This run uses the IHP SG13G2 PDK with a modified .lib file. The gates' delay, capacitance and power values were changed, so the results differ from those of the original IHP SG13G2. The other PDK files (.lef, .gds, wire RC) are unchanged.

### config.mk
export PLATFORM = ihp-sg13g2
export DESIGN_NAME = armleocpu_fetch
export DESIGN_NICKNAME = d
export VERILOG_FILES = /design/src/rtl/armleocpu_fetch.sv
export SDC_FILE = /design/constraint.sdc
export NUM_CORES = 1
export LEC_CHECK = 0
export ABC_AREA = 1
export BUFFER_PORTS_ARGS = -buffer_cell sg13g2_buf_2
export CAP_MARGIN = 20
export CORE_UTILIZATION = 49
export DETAILED_ROUTE_END_ITERATION = 8
export GPL_ROUTABILITY_DRIVEN = 0
export HOLD_SLACK_MARGIN = 0.03
export LIB_FILES = /design/modified/sg13g2_stdcell_typ_1p20V_25C.lib
export PLACE_DENSITY = 0.78
export SYNTH_ARGS = -nofsm -noshare
export SYNTH_HDL_FRONTEND = slang
export SYNTH_SLANG_ARGS = --single-unit
### constraint.sdc
create_clock -name clk -period 1.4 [get_ports clk]
set_input_delay 0.21 -clock clk [delete_from_list [all_inputs] [get_ports clk]]
set_output_delay 0.21 -clock clk [all_outputs]
set_load 0.005 [all_outputs]
### src/rtl/armleocpu_fetch.sv
// armleocpu_fetch: instruction fetch stage that owns the PC, issues one cache request at a time and hands packets to decode
module armleocpu_fetch #(
  parameter logic [31:0] RESET_VECTOR   = 32'h0000_2000,
  parameter int          F2E_TYPE_WIDTH = 1,
  parameter int          D2F_CMD_WIDTH  = 2,
  parameter logic [31:0] NOP_INSTR      = 32'h0000_0013
) (
  input  logic                      clk,
  input  logic                      rst_n,
  output logic [1:0]                c_cmd,
  output logic [31:0]               c_address,
  input  logic                      c_done,
  input  logic [3:0]                c_response,
  input  logic [31:0]               c_load_data,
  input  logic                      interrupt_pending,
  output logic                      f2d_valid,
  output logic [F2E_TYPE_WIDTH-1:0] f2d_type,
  output logic [31:0]               f2d_instr,
  output logic [31:0]               f2d_pc,
  output logic [3:0]                f2d_resp,
  input  logic                      d2f_ready,
  input  logic [D2F_CMD_WIDTH-1:0]  d2f_cmd,
  input  logic [31:0]               d2f_branchtarget
);
  localparam logic [D2F_CMD_WIDTH-1:0]  CMD_NONE   = D2F_CMD_WIDTH'(0);
  localparam logic [D2F_CMD_WIDTH-1:0]  CMD_FLUSH  = D2F_CMD_WIDTH'(2);
  localparam logic [F2E_TYPE_WIDTH-1:0] TYPE_INSTR = F2E_TYPE_WIDTH'(0);
  localparam logic [F2E_TYPE_WIDTH-1:0] TYPE_IRQ   = F2E_TYPE_WIDTH'(1);
  typedef enum logic [1:0] {S_FETCH, S_HOLD, S_FLUSH} state_t;
  state_t      r_state;
  logic [31:0] r_pc;
  logic        r_rp;
  logic        r_rp_flush;
  logic [31:0] r_rp_target;
  logic        w_redirect;
  logic        w_is_flush;
  logic [31:0] w_pc_next;
  assign w_redirect = d2f_ready && (d2f_cmd != CMD_NONE);
  assign w_is_flush = d2f_cmd == CMD_FLUSH;
  assign w_pc_next  = r_pc + 32'd4;
  assign c_address  = r_pc;
  // Cache command follows state; held at NONE while reset is asserted
  always_comb c_cmd = !rst_n ? 2'd0 : (r_state == S_FETCH) ? 2'd1 : (r_state == S_FLUSH) ? 2'd2 : 2'd0;
  // PC, packet register and pending-redirect bookkeeping
  always_ff @(posedge clk or negedge rst_n) begin
    if (!rst_n) begin
      r_state     <= S_FETCH;
      r_pc        <= RESET_VECTOR;
      r_rp        <= 1'b0;
      r_rp_flush  <= 1'b0;
      r_rp_target <= 32'd0;
      f2d_valid   <= 1'b0;
      f2d_type    <= TYPE_INSTR;
      f2d_instr   <= 32'd0;
      f2d_pc      <= 32'd0;
      f2d_resp    <= 4'd0;
    end else begin
      case (r_state)
        S_FETCH: begin
          if (c_done) begin
            if (w_redirect) begin
              r_pc    <= d2f_branchtarget;
              r_state <= w_is_flush ? S_FLUSH : S_FETCH;
              r_rp    <= 1'b0;
            end else if (r_rp) begin
              r_pc    <= r_rp_target;
              r_state <= r_rp_flush ? S_FLUSH : S_FETCH;
              r_rp    <= 1'b0;
            end else begin
              f2d_valid <= 1'b1;
              f2d_type  <= TYPE_INSTR;
              f2d_instr <= c_load_data;
              f2d_pc    <= r_pc;
              f2d_resp  <= c_response;
              r_state   <= S_HOLD;
            end
          end else if (w_redirect) begin
            r_rp        <= 1'b1;
            r_rp_flush  <= w_is_flush;
            r_rp_target <= d2f_branchtarget;
          end
        end
        S_HOLD: begin
          if (d2f_ready) begin
            f2d_valid <= 1'b0;
            if (d2f_cmd == CMD_NONE) begin
              r_pc <= w_pc_next;
              if (interrupt_pending) begin
                f2d_valid <= 1'b1;
                f2d_type  <= TYPE_IRQ;
                f2d_instr <= NOP_INSTR;
                f2d_pc    <= w_pc_next;
                f2d_resp  <= 4'd0;
              end else begin
                r_state <= S_FETCH;
              end
            end else begin
              r_pc    <= d2f_branchtarget;
              r_state <= w_is_flush ? S_FLUSH : S_FETCH;
            end
          end
        end
        S_FLUSH: if (c_done) r_state <= S_FETCH;
        default: r_state <= S_FETCH;
      endcase
    end
  end
endmodule

### ihp-sg13g2_excerpts/config.mk
# Excerpt of ihp-sg13g2/config.mk
# The design's config.mk overrides what is set with ?=.
export DONT_USE_CELLS += \
sg13g2_lgcp_1 \
sg13g2_sighold \
sg13g2_slgcp_1 \
sg13g2_dfrbp_2
export IO_PLACER_V ?= Metal2
export IO_PLACER_H ?= Metal3
export CORE_MARGIN ?= 17.5
export PLACE_DENSITY ?= 0.65
export MIN_ROUTING_LAYER    ?= Metal2
export MAX_ROUTING_LAYER    ?= Metal5
### ihp-sg13g2_excerpts/tech.lef
# Excerpt of ihp-sg13g2/lef/sg13g2_tech.lef
LAYER Metal1
  TYPE ROUTING ;
  DIRECTION HORIZONTAL ;
  PITCH 0.42 ;
  WIDTH 0.16 ;
END Metal1
LAYER Metal2
  TYPE ROUTING ;
  DIRECTION VERTICAL ;
  PITCH 0.48 ;
  WIDTH 0.20 ;
END Metal2
LAYER Metal3
  TYPE ROUTING ;
  DIRECTION HORIZONTAL ;
  PITCH 0.42 ;
  WIDTH 0.20 ;
END Metal3
LAYER Metal4
  TYPE ROUTING ;
  DIRECTION VERTICAL ;
  PITCH 0.48 ;
  WIDTH 0.20 ;
END Metal4
LAYER Metal5
  TYPE ROUTING ;
  DIRECTION HORIZONTAL ;
  PITCH 0.42 ;
  WIDTH 0.20 ;
END Metal5
# Excerpt of ihp-sg13g2/lef/sg13g2_stdcell.lef
SITE CoreSite
  CLASS CORE ;
  SIZE 0.48 BY 3.78 ;
END CoreSite
### ihp-sg13g2_excerpts/setRC.tcl
# Excerpt of ihp-sg13g2/setRC.tcl
# Resistance in kohm and capacitance in pF, per um of wire. Final timing uses extracted values instead.
set_layer_rc -layer Metal2 -resistance 2.53519E-03 -capacitance 1.69121E-04
set_layer_rc -layer Metal3 -resistance 1.54329E-03 -capacitance 1.82832E-04
set_layer_rc -layer Metal4 -resistance 6.31424E-04 -capacitance 1.66454E-04
set_layer_rc -layer Metal5 -resistance 6.84051E-04 -capacitance 8.57431E-05
set_wire_rc -signal -resistance 2.07259E-03 -capacitance 1.73072E-04
set_wire_rc -clock -resistance 2.48603E-03 -capacitance 1.44812E-04
### ihp-sg13g2_excerpts/modified/cells.lib
/* modified .lib: these are not the original PDK's values */
/* An excerpt, not the whole library; the values are the modified ones that the flow read. It holds,
   for a selection of cell families, the type with the most instances after synthesis of the first
   run. Some cells of the worst setup path after layout of the first run are included. Some of that
   path's arcs have their delay table, with only the index points near the path's slews and loads.
   Of an arc's conditions, only those that set its delay on the path are kept. Further tables are
   examples, with their first few index points only. Other cells, attributes and tables are omitted.
   */
/* /design/modified/sg13g2_stdcell_typ_1p20V_25C.lib (modified) */
library (sg13g2_stdcell_typ_1p20V_25C) {
  delay_model : table_lookup;
  capacitive_load_unit (1,pf);
  leakage_power_unit : "1pW";
  time_unit : "1ns";
  voltage_unit : "1V";
  input_threshold_pct_fall : 50;
  input_threshold_pct_rise : 50;
  nom_voltage : 1.2;
  output_threshold_pct_fall : 50;
  output_threshold_pct_rise : 50;
  slew_lower_threshold_pct_fall : 20;
  slew_lower_threshold_pct_rise : 20;
  slew_upper_threshold_pct_fall : 80;
  slew_upper_threshold_pct_rise : 80;
  power_lut_template (POWER_7x7ds1) {
    variable_1 : input_transition_time;
    variable_2 : total_output_net_capacitance;
  }
  lu_table_template (TIMING_DELAY_7x7ds1) {
    variable_1 : input_net_transition;
    variable_2 : total_output_net_capacitance;
  }
  power_lut_template (passive_POWER_7x1ds1) {
    variable_1 : input_transition_time;
  }
  cell (sg13g2_a22oi_1) {
    area : 10.8486;
    cell_leakage_power : 66.6552;
    pin (Y) {
      direction : "output";
      function : "!((A1*A2)+(B1*B2))";
      timing () {
        related_pin : "A1";
        timing_sense : negative_unate;
        timing_type : combinational;
        cell_rise (TIMING_DELAY_7x7ds1) {
          index_1 ("0.0186, 0.0966, 0.174");
          index_2 ("0.001, 0.0234, 0.039");
          values ( \
            "0.0329859, 0.113185, 0.168202", \
            "0.0500371, 0.133502, 0.188746", \
            "0.0601768, 0.150413, 0.206151" \
          );
        }
      }
    }
    pin (A1) {
      direction : "input";
      capacitance : 0.00310361;
      rise_capacitance : 0.00308057;
      fall_capacitance : 0.00312665;
    }
    pin (A2) {
      direction : "input";
      capacitance : 0.00309569;
      rise_capacitance : 0.00314706;
      fall_capacitance : 0.00304433;
    }
    pin (B1) {
      direction : "input";
      capacitance : 0.00303787;
      rise_capacitance : 0.00317505;
      fall_capacitance : 0.0029007;
    }
    pin (B2) {
      direction : "input";
      capacitance : 0.00301539;
      rise_capacitance : 0.00307879;
      fall_capacitance : 0.002952;
    }
  }
  cell (sg13g2_and3_1) {
    area : 12.7008;
    cell_leakage_power : 102.663;
    pin (X) {
      direction : "output";
      function : "(A*B*C)";
      timing () {
        related_pin : "A";
        timing_sense : positive_unate;
        timing_type : combinational;
        cell_rise (TIMING_DELAY_7x7ds1) {
          index_1 ("0.0186, 0.0966");
          index_2 ("0.001, 0.0234, 0.039");
          values ( \
            "0.0934964, 0.172128, 0.21785", \
            "0.126568, 0.205731, 0.251752" \
          );
        }
      }
    }
    pin (A) {
      direction : "input";
      capacitance : 0.00251036;
      rise_capacitance : 0.00250331;
      fall_capacitance : 0.0025174;
    }
    pin (B) {
      direction : "input";
      capacitance : 0.00248927;
      rise_capacitance : 0.00253096;
      fall_capacitance : 0.00244757;
    }
    pin (C) {
      direction : "input";
      capacitance : 0.00249726;
      rise_capacitance : 0.00255084;
      fall_capacitance : 0.00244367;
    }
  }
  cell (sg13g2_buf_1) {
    area : 7.2576;
    cell_leakage_power : 88.2536;
    pin (X) {
      direction : "output";
      function : "A";
    }
    pin (A) {
      direction : "input";
      capacitance : 0.00228602;
      rise_capacitance : 0.00231566;
      fall_capacitance : 0.00225639;
    }
  }
  cell (sg13g2_buf_2) {
    area : 9.072;
    pin (X) {
      direction : "output";
      function : "A";
      timing () {
        related_pin : "A";
        timing_sense : positive_unate;
        timing_type : combinational;
        cell_rise (TIMING_DELAY_7x7ds1) {
          index_1 ("0.0186, 0.0966");
          index_2 ("0.001, 0.0468");
          values ( \
            "0.045976, 0.103486", \
            "0.0766769, 0.135073" \
          );
        }
      }
    }
    pin (A) {
      direction : "input";
      capacitance : 0.00264545;
      rise_capacitance : 0.00268963;
      fall_capacitance : 0.00260128;
    }
  }
  cell (sg13g2_dfrbpq_1) {
    area : 48.9888;
    cell_leakage_power : 342.046;
    pin (Q) {
      direction : "output";
      function : "IQ";
      timing () {
        related_pin : "CLK";
        timing_sense : non_unate;
        timing_type : rising_edge;
        cell_rise (TIMING_DELAY_7x7ds1) {
          index_1 ("0.0186, 0.0966, 0.174");
          index_2 ("0.001, 0.0234");
          values ( \
            "0.157875, 0.223772", \
            "0.195822, 0.262299", \
            "0.221748, 0.288102" \
          );
        }
      }
    }
    pin (CLK) {
      direction : "input";
      capacitance : 0.00360058;
      rise_capacitance : 0.00386016;
      fall_capacitance : 0.00329775;
      internal_power () {
        rise_power (passive_POWER_7x1ds1) {
          index_1 ("0.0186, 0.0966");
          values ( \
            "0.012041, 0.0116199" \
          );
        }
      }
    }
    pin (D) {
      direction : "input";
      capacitance : 0.00184551;
      rise_capacitance : 0.00183239;
      fall_capacitance : 0.00185864;
    }
    pin (RESET_B) {
      direction : "input";
      capacitance : 0.00661266;
      rise_capacitance : 0.00662557;
      fall_capacitance : 0.00660189;
    }
    ff (IQ,IQN) {
      clear : "RESET_B'";
      clocked_on : "CLK";
      next_state : "D";
    }
  }
  cell (sg13g2_inv_1) {
    area : 5.4432;
    cell_leakage_power : 56.7029;
    pin (Y) {
      direction : "output";
      function : "!(A)";
      timing () {
        related_pin : "A";
        timing_sense : negative_unate;
        timing_type : combinational;
        cell_rise (TIMING_DELAY_7x7ds1) {
          index_1 ("0.0186, 0.0966");
          index_2 ("0.001, 0.0234");
          values ( \
            "0.0143953, 0.0594278", \
            "0.0278834, 0.0891653" \
          );
        }
      }
    }
    pin (A) {
      direction : "input";
      capacitance : 0.0028101;
      rise_capacitance : 0.00286082;
      fall_capacitance : 0.0027594;
    }
  }
  cell (sg13g2_mux2_1) {
    area : 18.144;
    cell_leakage_power : 169.974;
    pin (X) {
      direction : "output";
      function : "(!S*A0)+(S*A1)";
      timing () {
        related_pin : "A0";
        timing_sense : positive_unate;
        timing_type : combinational;
        cell_rise (TIMING_DELAY_7x7ds1) {
          index_1 ("0.0186, 0.0966");
          index_2 ("0.001, 0.0234");
          values ( \
            "0.0699862, 0.132546", \
            "0.101446, 0.1643" \
          );
        }
      }
    }
    pin (A0) {
      direction : "input";
      capacitance : 0.00305861;
      rise_capacitance : 0.00310531;
      fall_capacitance : 0.00301189;
    }
    pin (A1) {
      direction : "input";
      capacitance : 0.00317307;
      rise_capacitance : 0.00321959;
      fall_capacitance : 0.00312655;
    }
    pin (S) {
      direction : "input";
      capacitance : 0.00555534;
      rise_capacitance : 0.00560625;
      fall_capacitance : 0.00550443;
    }
  }
  cell (sg13g2_nand2_1) {
    area : 7.2576;
    cell_leakage_power : 60.1217;
    pin (Y) {
      direction : "output";
      function : "!(A*B)";
      internal_power () {
        related_pin : "B";
        rise_power (POWER_7x7ds1) {
          index_1 ("0.0186, 0.0966");
          index_2 ("0.001, 0.0234");
          values ( \
            "0.00274295, 0.00295042", \
            "0.00252844, 0.002759" \
          );
        }
      }
    }
    pin (A) {
      direction : "input";
      capacitance : 0.0024819;
      rise_capacitance : 0.00251777;
      fall_capacitance : 0.00244603;
    }
    pin (B) {
      direction : "input";
      capacitance : 0.00256118;
      rise_capacitance : 0.00266259;
      fall_capacitance : 0.00245977;
    }
  }
  cell (sg13g2_nand2b_1) {
    area : 9.072;
    pin (Y) {
      direction : "output";
      function : "!(!A_N*B)";
      timing () {
        related_pin : "A_N";
        timing_sense : positive_unate;
        timing_type : combinational;
        cell_rise (TIMING_DELAY_7x7ds1) {
          index_1 ("0.0186, 0.0966, 0.174");
          index_2 ("0.001, 0.0234");
          values ( \
            "0.030733, 0.0693622", \
            "0.0504102, 0.0893762", \
            "0.0628202, 0.102143" \
          );
        }
      }
    }
    pin (A_N) {
      direction : "input";
      capacitance : 0.00192827;
      rise_capacitance : 0.00195401;
      fall_capacitance : 0.00190254;
    }
    pin (B) {
      direction : "input";
      capacitance : 0.00260182;
      rise_capacitance : 0.00270359;
      fall_capacitance : 0.00250005;
    }
  }
  cell (sg13g2_nand3_1) {
    area : 9.072;
    pin (Y) {
      direction : "output";
      function : "!(A*B*C)";
      timing () {
        related_pin : "A";
        timing_sense : negative_unate;
        timing_type : combinational;
        cell_fall (TIMING_DELAY_7x7ds1) {
          index_1 ("0.0186, 0.0966");
          index_2 ("0.001, 0.0234");
          values ( \
            "0.0259185, 0.106343", \
            "0.0409582, 0.128078" \
          );
        }
      }
    }
    pin (A) {
      direction : "input";
      capacitance : 0.0024766;
      rise_capacitance : 0.00250754;
      fall_capacitance : 0.00244567;
    }
    pin (B) {
      direction : "input";
      capacitance : 0.00258816;
      rise_capacitance : 0.00267882;
      fall_capacitance : 0.0024975;
    }
    pin (C) {
      direction : "input";
      capacitance : 0.00256209;
      rise_capacitance : 0.00266621;
      fall_capacitance : 0.00245796;
    }
  }
  cell (sg13g2_nor2_1) {
    area : 7.2576;
    cell_leakage_power : 48.9249;
    pin (Y) {
      direction : "output";
      function : "!(A+B)";
    }
    pin (A) {
      direction : "input";
      capacitance : 0.00367922;
      rise_capacitance : 0.00364474;
      fall_capacitance : 0.00371371;
    }
    pin (B) {
      direction : "input";
      capacitance : 0.00353206;
      rise_capacitance : 0.00362125;
      fall_capacitance : 0.00344286;
    }
  }
  cell (sg13g2_nor2_2) {
    area : 10.8864;
    pin (Y) {
      direction : "output";
      function : "!(A+B)";
      timing () {
        related_pin : "B";
        timing_sense : negative_unate;
        timing_type : combinational;
        cell_rise (TIMING_DELAY_7x7ds1) {
          index_1 ("0.0186, 0.0966");
          index_2 ("0.001, 0.0234");
          values ( \
            "0.0220532, 0.0705152", \
            "0.0366253, 0.0946018" \
          );
        }
      }
    }
    pin (A) {
      direction : "input";
      capacitance : 0.00702202;
      rise_capacitance : 0.0069667;
      fall_capacitance : 0.00707734;
    }
    pin (B) {
      direction : "input";
      capacitance : 0.00678123;
      rise_capacitance : 0.00695886;
      fall_capacitance : 0.00660359;
    }
  }
  cell (sg13g2_o21ai_1) {
    area : 9.072;
    cell_leakage_power : 67.1192;
    pin (Y) {
      direction : "output";
      function : "!((A1+A2)*B1)";
      timing () {
        related_pin : "B1";
        timing_sense : negative_unate;
        timing_type : combinational;
        when : "(!A1 * A2)";
        cell_rise (TIMING_DELAY_7x7ds1) {
          index_1 ("0.0186, 0.0966");
          index_2 ("0.001, 0.0234");
          values ( \
            "0.0157268, 0.0623178", \
            "0.0299952, 0.0883536" \
          );
        }
      }
      internal_power () {
        related_pin : "B1";
        rise_power (POWER_7x7ds1) {
          index_1 ("0.0186, 0.0966, 0.174");
          index_2 ("0.001, 0.0234");
          values ( \
            "0.00233029, 0.00303695", \
            "0.00211926, 0.00271218", \
            "0.00232328, 0.00251313" \
          );
        }
      }
    }
    pin (A1) {
      direction : "input";
      capacitance : 0.00401214;
      rise_capacitance : 0.00412237;
      fall_capacitance : 0.00390191;
    }
    pin (A2) {
      direction : "input";
      capacitance : 0.00397531;
      rise_capacitance : 0.00419777;
      fall_capacitance : 0.00375286;
    }
    pin (B1) {
      direction : "input";
      capacitance : 0.00381946;
      rise_capacitance : 0.00392655;
      fall_capacitance : 0.00371237;
    }
  }
  cell (sg13g2_xnor2_1) {
    area : 14.5152;
    cell_leakage_power : 144.128;
    pin (Y) {
      direction : "output";
      function : "!(A^B)";
      timing () {
        related_pin : "B";
        timing_sense : non_unate;
        timing_type : combinational;
        cell_rise (TIMING_DELAY_7x7ds1) {
          index_1 ("0.0186, 0.0966");
          index_2 ("0.001, 0.0234, 0.039");
          values ( \
            "0.0381834, 0.14597, 0.218889", \
            "0.0611057, 0.175141, 0.248294" \
          );
        }
      }
    }
    pin (A) {
      direction : "input";
      capacitance : 0.00612775;
      rise_capacitance : 0.00616393;
      fall_capacitance : 0.00609157;
    }
    pin (B) {
      direction : "input";
      capacitance : 0.00554626;
      rise_capacitance : 0.00556947;
      fall_capacitance : 0.00552304;
    }
  }
}
The following results are with the modified .lib, not the original.
# Use of the excerpt's cells after synthesis of the first run
[synth_cells_by_type]
columns = ["cell", "count", "total_area_um2"]
rows = [
  ["dfrbpq_1", 138, 6760.5],
  ["nand2_1", 114, 827.4],
  ["o21ai_1", 110, 997.9],
  ["inv_1", 106, 577.0],
  ["a22oi_1", 40, 433.9],
  ["buf_1", 39, 283.0],
  ["mux2_1", 25, 453.6],
  ["nor2_1", 22, 159.7],
  ["xnor2_1", 20, 290.3],
  ["nand3_1", 17, 154.2],
  ["nand2b_1", 11, 99.8],
  ["nor2_2", 6, 65.3],
  ["and3_1", 2, 25.4],
  ["buf_2", 2, 18.1],
  ["other types (11)", 81, 869.1],
  ["all cells", 733, 12015.3],
]

# Cell delays on the worst setup path of the routed design of the first run
# Extracted parasitics: loads include the wires, and delays are computed at the effective capacitance, not at the whole load.
[layout_launch]
path_type = "register to register"
launch_clock_arrival_ns = 0.2944
[layout_path_arcs]
columns = ["cell", "pins", "edges", "input_wire_delay_ns", "input_slew_ns", "output_load_pF", "cell_delay_ns"]
rows = [
  ["dfrbpq_1", "CLK -> Q", "rise -> rise", 0.0000, 0.0220, 0.0098, 0.1855],
  ["nand2_2", "B -> Y", "rise -> fall", 0.0001, 0.0499, 0.0169, 0.0469],
  ["nor2_2", "A -> Y", "fall -> rise", 0.0001, 0.0372, 0.0100, 0.0515],
  ["nand3_1", "A -> Y", "rise -> fall", 0.0001, 0.0413, 0.0165, 0.0873],
  ["nor2_2", "B -> Y", "fall -> rise", 0.0003, 0.0923, 0.0080, 0.0538],
  ["buf_1", "A -> X", "rise -> rise", 0.0001, 0.0434, 0.0042, 0.0571],
  ["buf_1", "A -> X", "rise -> rise", 0.0000, 0.0226, 0.0046, 0.0507],
  ["buf_1", "A -> X", "rise -> rise", 0.0001, 0.0230, 0.0036, 0.0486],
  ["buf_1", "A -> X", "rise -> rise", 0.0000, 0.0203, 0.0045, 0.0498],
  ["buf_1", "A -> X", "rise -> rise", 0.0000, 0.0229, 0.0039, 0.0493],
  ["buf_1", "A -> X", "rise -> rise", 0.0000, 0.0212, 0.0035, 0.0476],
  ["buf_1", "A -> X", "rise -> rise", 0.0000, 0.0198, 0.0030, 0.0460],
  ["buf_1", "A -> X", "rise -> rise", 0.0000, 0.0183, 0.0090, 0.0599],
  ["buf_1", "A -> X", "rise -> rise", 0.0002, 0.0371, 0.0098, 0.0683],
  ["buf_1", "A -> X", "rise -> rise", 0.0002, 0.0399, 0.0062, 0.0607],
  ["buf_1", "A -> X", "rise -> rise", 0.0001, 0.0286, 0.0071, 0.0588],
  ["buf_1", "A -> X", "rise -> rise", 0.0001, 0.0310, 0.0106, 0.0681],
  ["buf_2", "A -> X", "rise -> rise", 0.0002, 0.0424, 0.0141, 0.0718],
  ["xnor2_1", "B -> Y", "rise -> rise", 0.0003, 0.0327, 0.0103, 0.0873],
  ["nand2b_1", "A_N -> Y", "rise -> rise", 0.0000, 0.0903, 0.0048, 0.0554],
  ["nand4_1", "A -> Y", "rise -> fall", 0.0000, 0.0268, 0.0058, 0.0581],
  ["o21ai_1", "B1 -> Y", "fall -> rise", 0.0001, 0.0652, 0.0032, 0.0296],
]
[layout_capture]
arrival_time_ns = 1.6887
required_time_ns = 1.5558
path_slack_ns = -0.1329

The following results are with the modified .lib, not the original.
==> summary.md, run 1 <==
| Metric | Value |
|---|---|
| Yosys top cell area share | `56.3%` |
| IO Count | `179` |
| CP max-delay cell | `dfrbpq_1` |
| RSZ-0062 raised after global routing | `yes` |
| Combinational fraction of design power | `28.9%` |
| Switching pwr | `0.00556 W` |
| Leak | `531 nW` |
| H-Tree Depth | `5` |
| Syn_nets | `808` |
| Reg2reg end | `c_address[8]` |
| Final HPWL from detailed placement | `22700 um` |
| Synthesized cell area | `0.0120 mm2` |
| Die width | `192 um` |
| Final net count | `1162` |
| Critical Path RT | `1560 ps` |
| Die area | `0.0367 mm2` |
| Minimum clock period | `1530 ps` |
| R2r setup slk | `-130 ps` |
| Max-fanout violation count | `1` |
| Slew Viols, Final | `0` |
| Num rows | `41` |
| Run status | `complete, but fails checks` |
| Sw Share | `26.8%` |
| Die height | `192 um` |
| Worst path most repeated cell | `buf_1` |
| DR vias/cell | `6.05` |
| CP Data Arrival Time | `1690 ps` |
| Pre-antenna DRT Iters | `5` |
| Grt ovf | `0` |
| Power share of the sequential group | `45.9%` |
| Total global-route track usage | `10.5%` |
| Worst-path clk slew | `20 ps` |
| Diodes inserted | `0` |
| DRC errors left | `0` |
| Worst reg2reg path startpoint | `c_address[3]` |
| Tcrit/Tclk final | `109%` |
| R2R cell count | `21` |
| Final setup fails | `16` |
| CTS tree | `done` |
| Synth area leaders | `dfrbpq_1 56%, o21ai_1 8.3%, nand2_1 6.9%, inv_1 4.8%, mux2_1 3.8%` |
| Critical path capture point type | `flip-flop` |
| Via count | `6630` |
| # Max-Cap Violations | `0` |
| HP Start | `c_load_data[14]` |
| CTS Sinks | `138` |
| Worst setup path class | `flip-flop to flip-flop` |
| CP max stage delay | `190 ps` |
| Wire length per cell | `28.3 um` |
| Crit Path Max Fanout | `3` |
| Final Hold Violating Endpoints | `0` |
| Min-delay worst type | `input port to flip-flop` |
| Pwr dens | `1250 mW/mm2` |
| Port bufs | `178` |
| Cell taking the most area after synthesis | `dfrbpq_1` |
| First DRT Iteration DRCs | `425` |
| Clock power frac | `25.2%` |
| Synthesized instance count | `733` |
| CTS Buf Count | `49` |
| Largest net degree at the start of global routing | `17` |
| Hold Crit Depth | `3` |
| Tapcell Cnt | `0` |
| P_int | `0.0152 W` |
| Synth Warn # | `1` |
| Drt total wl | `31000 um` |
| Root buf cell | `buf_8` |
| Post-DRT Antenna Nets | `0` |
| CP Buf/Inv Count | `13` |
| Post-route worst setup slack | `-133 ps` |
| CTS Buffer Depth | `3` |
| Failing checks | `fanout limit, setup timing` |
| Max rail drop VDD | `28500 uV` |
| Worst-Skew Late Latency | `310 ps` |
| Initial antenna violation count | `0` |
| Clock skew | `26.9 ps` |
| Delay-heaviest family, CP | `buffers and inverters` |
| Core ar. | `0.0242 mm2` |
| Final TNS setup | `-1560 ps` |
| Share of cells above drive strength 1 | `25.8%` |
| Vias in the first global route | `6174` |
| WHS Endpoint | `f2d_instr[14]` |
| Min Hold Slack | `48.7 ps` |
| First-pass GRT wire length | `43600 um` |
| Sequential share of the synthesized area | `56.3%` |
| Max_slew headroom | `88.6%` |
| Yosys cell types | `25` |
| Area delta synth->final | `37.9%` |
| Mean area per synthesized cell | `16.4 um2` |
| Worst Tran Pin Value | `287 ps` |
| Synth Register Bits | `138` |
| Crit-path cells | `nand2_2, nor2_2, nand3_1, nor2_2, buf_1, buf_1, buf_1, buf_1, buf_1, buf_1, buf_1, buf_1, buf_1, buf_1, buf_1, buf_1, buf_2, xnor2_1, nand2b_1, nand4_1, o21ai_1` |
| Fmax | `0.652 GHz` |
| Crit start category | `flip-flop` |
| Starting density of the core | `49.7%` |
final cells by class:
cell class / count / area [um2]
clock buffer: 59 / 1650
sequential: 138 / 6760
inverter: 108 / 593
timing repair buffer: 346 / 3210
fill: 1071 / 7610
multi-input combinational: 444 / 4350
metrics by stage:
step           util, %  total power [W]  worst slack (ps)  cells  instance area (um2)
2_1_floorplan        -           0.0128             -45.7    733                12000
3_3_place_gp      58.7           0.0152              39.4    977                14200
3_5_place_dp      58.7           0.0153             -6.97    978                14200
4_1_cts           66.0           0.0206             -4.36   1048                16000
5_1_grt           68.5           0.0217              -276   1095                16600
6_report          68.5           0.0208              -133   1095                16600
cell usage in the layout, fill, tap and decap left out, drive strengths merged:
cell type	Yosys	routed
buf	43	375
dfrbpq	138	138
nand2	119	119
o21ai	110	110
inv	108	108
a22oi	40	40
a21oi	35	35
dlygate4sd3	0	30
nor2	28	28
mux2	25	25
xnor2	20	20
nand3	17	17
nand4	17	17
a221oi	12	12
nand2b	11	11
nor2b	7	7
and3	2	2
a21o	1	1
cell families after synthesis:
logic type      Yosys count  share of synthesized area [%]
compound gates          198                           16.2
xor+xnor                 20                           2.42
buf+inv                 151                           7.75
flops                   138                           56.3
mux                      25                           3.78
simple gates            201                           13.6
flip-flops by register name, indices dropped and copies added (netlist names):
signal and cells:
r_rp_flush 1, f2d_type 1, f2d_valid 1, r_state 2, f2d_pc 32, c_address 32
f2d_resp 4, f2d_instr 32, r_rp_target 32, r_rp 1
how the worst max path moves through the flow:
stage                                to  slack (ps)  cells past startpoint         start
after floorplan           c_address[31]         -50                     19  c_address[2]
after global placement    c_address[31]          40                     19  c_address[2]
final                      c_address[8]        -130                     21  c_address[3]
after CTS                 c_address[31]          -4                     19  c_address[3]
after global routing       c_address[8]        -280                     21  c_address[2]
after detailed placement  c_address[31]          -7                     19  c_address[3]
Yosys cell counts (all sizes together):
cell type  count
a21o           1
a21oi         35
a221oi        12
a22oi         40
and3           2
buf           43
dfrbpq       138
inv          108
mux2          25
nand2        119
nand2b        11
nand3         17
nand4         17
nor2          28
nor2b          7
o21ai        110
xnor2         20
metal layers:
layer	track usage, %	routed length [um]
Metal2	27.0	16100
Metal3	16.1	13200
Metal4	0.146	1700
Metal5	0	29
worst register-to-register path: cells and delay by family (launching register included):
kind	cells	stage delay, ps
AOI/OAI and AO/OA	1	30
DFF	1	190
buffers and inverters	13	750
and+or+nand+nor	6	360
xor gates and xnor gates	1	90
repair_timing:
action	in CTS	in global routing
endpoints found under the setup margin	6	16
hold endpoints to repair	3	27
gates resized for setup	1	7
setup buffers	8	24
pin swaps	0	7
hold buffers	3	27
power groups by stage:
stage	clock [W]	combinational, W	sequential, W
finish	0.00523	0.00600	0.00954
global route	0.00546	0.00659	0.00968
CTS	0.00523	0.00588	0.00952
detailed placement	0	0.00578	0.00954
global placement	0	0.00570	0.00948
floorplan	0	0.00337	0.00939
Note: power is estimated with default switching activity, not from simulation.
==> run 2, diff against run 1 <==
- CORE_MARGIN: unset -> 30
- TNS_END_PERCENT: unset -> 30
The following results are with the modified .lib, not the original.
==> run 2 against run 1 <==
The run still ends with fanout limit, setup timing unresolved. Largest cell class unchanged. Worst setup slack improved by 34 ps. Combinational power grew 3%. Via count grew 2.4%. Highest routed layer unchanged. Worst hold slack got worse by 1.5 ps. Clock power increased by 1%.
==> summary.md, run 2 (same netlist as run 1, synthesis figures left out) <==
| Metric | Value |
|---|---|
| Core ar. | `0.0242 mm2` |
| Max-fanout violation count | `1` |
| Via count | `6791` |
| Final HPWL from detailed placement | `24800 um` |
| CTS tree | `done` |
| Min-delay worst type | `input port to flip-flop` |
| Crit start category | `flip-flop` |
| Slew Viols, Final | `0` |
| DR vias/cell | `6.13` |
| Failing checks | `fanout limit, setup timing` |
| Wire length per cell | `30.9 um` |
| Area delta synth->final | `38.1%` |
| Grt ovf | `0` |
| Tapcell Cnt | `0` |
| Post-DRT Antenna Nets | `0` |
| Total global-route track usage | `8.85%` |
| Num rows | `41` |
| Commonest non-fill, non-tap cell in the layout | `buf_2` |
| First DRT Iteration DRCs | `513` |
| DRC errors left | `0` |
| Critical path capture point type | `flip-flop` |
| Clock skew | `7.73 ps` |
| Critical Path RT | `1570 ps` |
| Initial antenna violation count | `0` |
| Area of the multi-input gates | `0.00434 mm2` |
| H-Tree Depth | `5` |
| Pwr dens | `1260 mW/mm2` |
| Drt total wl | `34300 um` |
| RSZ-0062 raised after global routing | `yes` |
| Grt peak-use layer | `Metal2` |
| HP Start | `d2f_branchtarget[8]` |
| Root buf cell | `buf_8` |
| Pre-antenna DRT Iters | `5` |
| Tcrit/Tclk final | `107%` |
| Die area | `0.0469 mm2` |
| GR Metal3 Demand/Resource | `13.5%` |
| Max rail drop VDD | `21100 uV` |
| Max_slew headroom | `90.4%` |
| Diodes inserted | `0` |
| Starting density of the core | `49.7%` |
| Filler Cells Inserted | `1067` |
| Final setup fails | `14` |
| Vias in the first global route | `6483` |
| Share of cells above drive strength 1 | `24.8%` |
| Final Hold Violating Endpoints | `0` |
| Port bufs | `178` |
| Worst-path clk slew | `20 ps` |
| CP Data Arrival Time | `1670 ps` |
| Minimum clock period | `1500 ps` |
| IO Count | `179` |
| Worst Tran Pin Value | `240 ps` |
| Die width | `217 um` |
| Min Hold Slack | `47.3 ps` |
| Fmax | `0.667 GHz` |
| CTS Sinks | `138` |
| Run status | `complete, but fails checks` |
| Worst-Skew Late Latency | `300 ps` |
| CP startpoint | `c_address[2]` |
| Worst reg2reg path startpoint | `c_address[2]` |
| CTS Buf Count | `49` |
| Die height | `217 um` |
| # Max-Cap Violations | `0` |
| Post-route worst setup slack | `-98.8 ps` |
| Finished Core Util | `68.7%` |
| Register Area | `0.00677 mm2` |
| R2r setup slk | `-100 ps` |
| Largest net degree at the start of global routing | `17` |
| Most frequent cells in the layout | `190 x buf_2, 137 x buf_1, 135 x dfrbpq_1` |
| First-pass GRT wire length | `47200 um` |
| Crit Path Max Fanout | `2` |
| Final net count | `1175` |
| Grt Metal2 use | `22.5%` |
| Worst setup path class | `flip-flop to flip-flop` |
| Leak | `531 nW` |
| CTS Buffer Depth | `3` |
| Metal4 Resource Use GR | `0.357%` |
| Overall power | `0.0210 W` |
-- run 2: changes by cell type in the layout (fill, tap and decap cells not counted), sizes merged --
| cell | change |
|---|---|
| buf | +15 |
| dlygate4sd3 | -2 |
-- run 2: report_power, final --
| part | switching, W | internal (W) |
|---|---|---|
| Clock | 0.00161 | 0.00367 |
| Sequential | 0.000789 | 0.00871 |
| Combinational | 0.00333 | 0.00287 |
-- run 2: timing repair --
action	in CTS	in global routing
hold endpoints to repair	0	28
hold buffers	0	28
endpoints found under the setup margin	10	26
setup buffers	35	5
cloned	0	0
pin swaps	3	6
gates resized for setup	3	6
-- run 2: layer usage --
metal / wire (um) / share of wire (%)
Metal5: 8 / 0.023
Metal4: 2070 / 6.0
Metal3: 14100 / 41
Metal2: 18100 / 53
-- run 2: worst max-delay path, stage by stage, from the launching register on --
cell and delay (ps):
dfrbpq_2 190, nand2_2 50, nor2_2 60, nand3_1 70, nor2_2 50, nand4_1 80
buf_1 70, buf_1 50, buf_1 50, buf_1 50, buf_1 50, buf_1 50
buf_1 50, buf_1 50, buf_2 50, buf_1 50, buf_1 50, buf_1 50
buf_1 50, xnor2_1 90, a22oi_1 50, a22oi_1 40
-- run 2: path summary, 6_finish.rpt --
kind / cells after the start / end
max: 21 / c_address[11]
min: 3 / r_rp_target[8]
max reg2reg: 21 / c_address[11]
min reg2reg: 2 / f2d_pc[16]
max in group asynchronous: 3 / r_rp_target[19]
min in group asynchronous: 2 / r_rp_target[26]
-- run 2: final cells by class --
| class | count | share of cell area, % |
|---|---|---|
| Timing Repair Buffer | 359 | 19.6 |
| Multi-Input combinational cell | 444 | 26.1 |
| Sequential cell | 138 | 40.8 |
| Clock buffer | 59 | 9.94 |
| Inverter | 108 | 3.57 |
-- run 2: stage by stage --
step | setup TNS, ps | instances | worst slack, ps | area (um2)
3_3_place_gp | 0 | 986 | 12.1 | 14200
2_1_floorplan | -280 | 733 | -46.6 | 12000
5_1_grt | -2540 | 1108 | -184 | 16600
3_5_place_dp | -34.0 | 986 | -19.9 | 14200
4_1_cts | -231 | 1080 | -38.7 | 16100
6_report | -1040 | 1108 | -98.8 | 16600
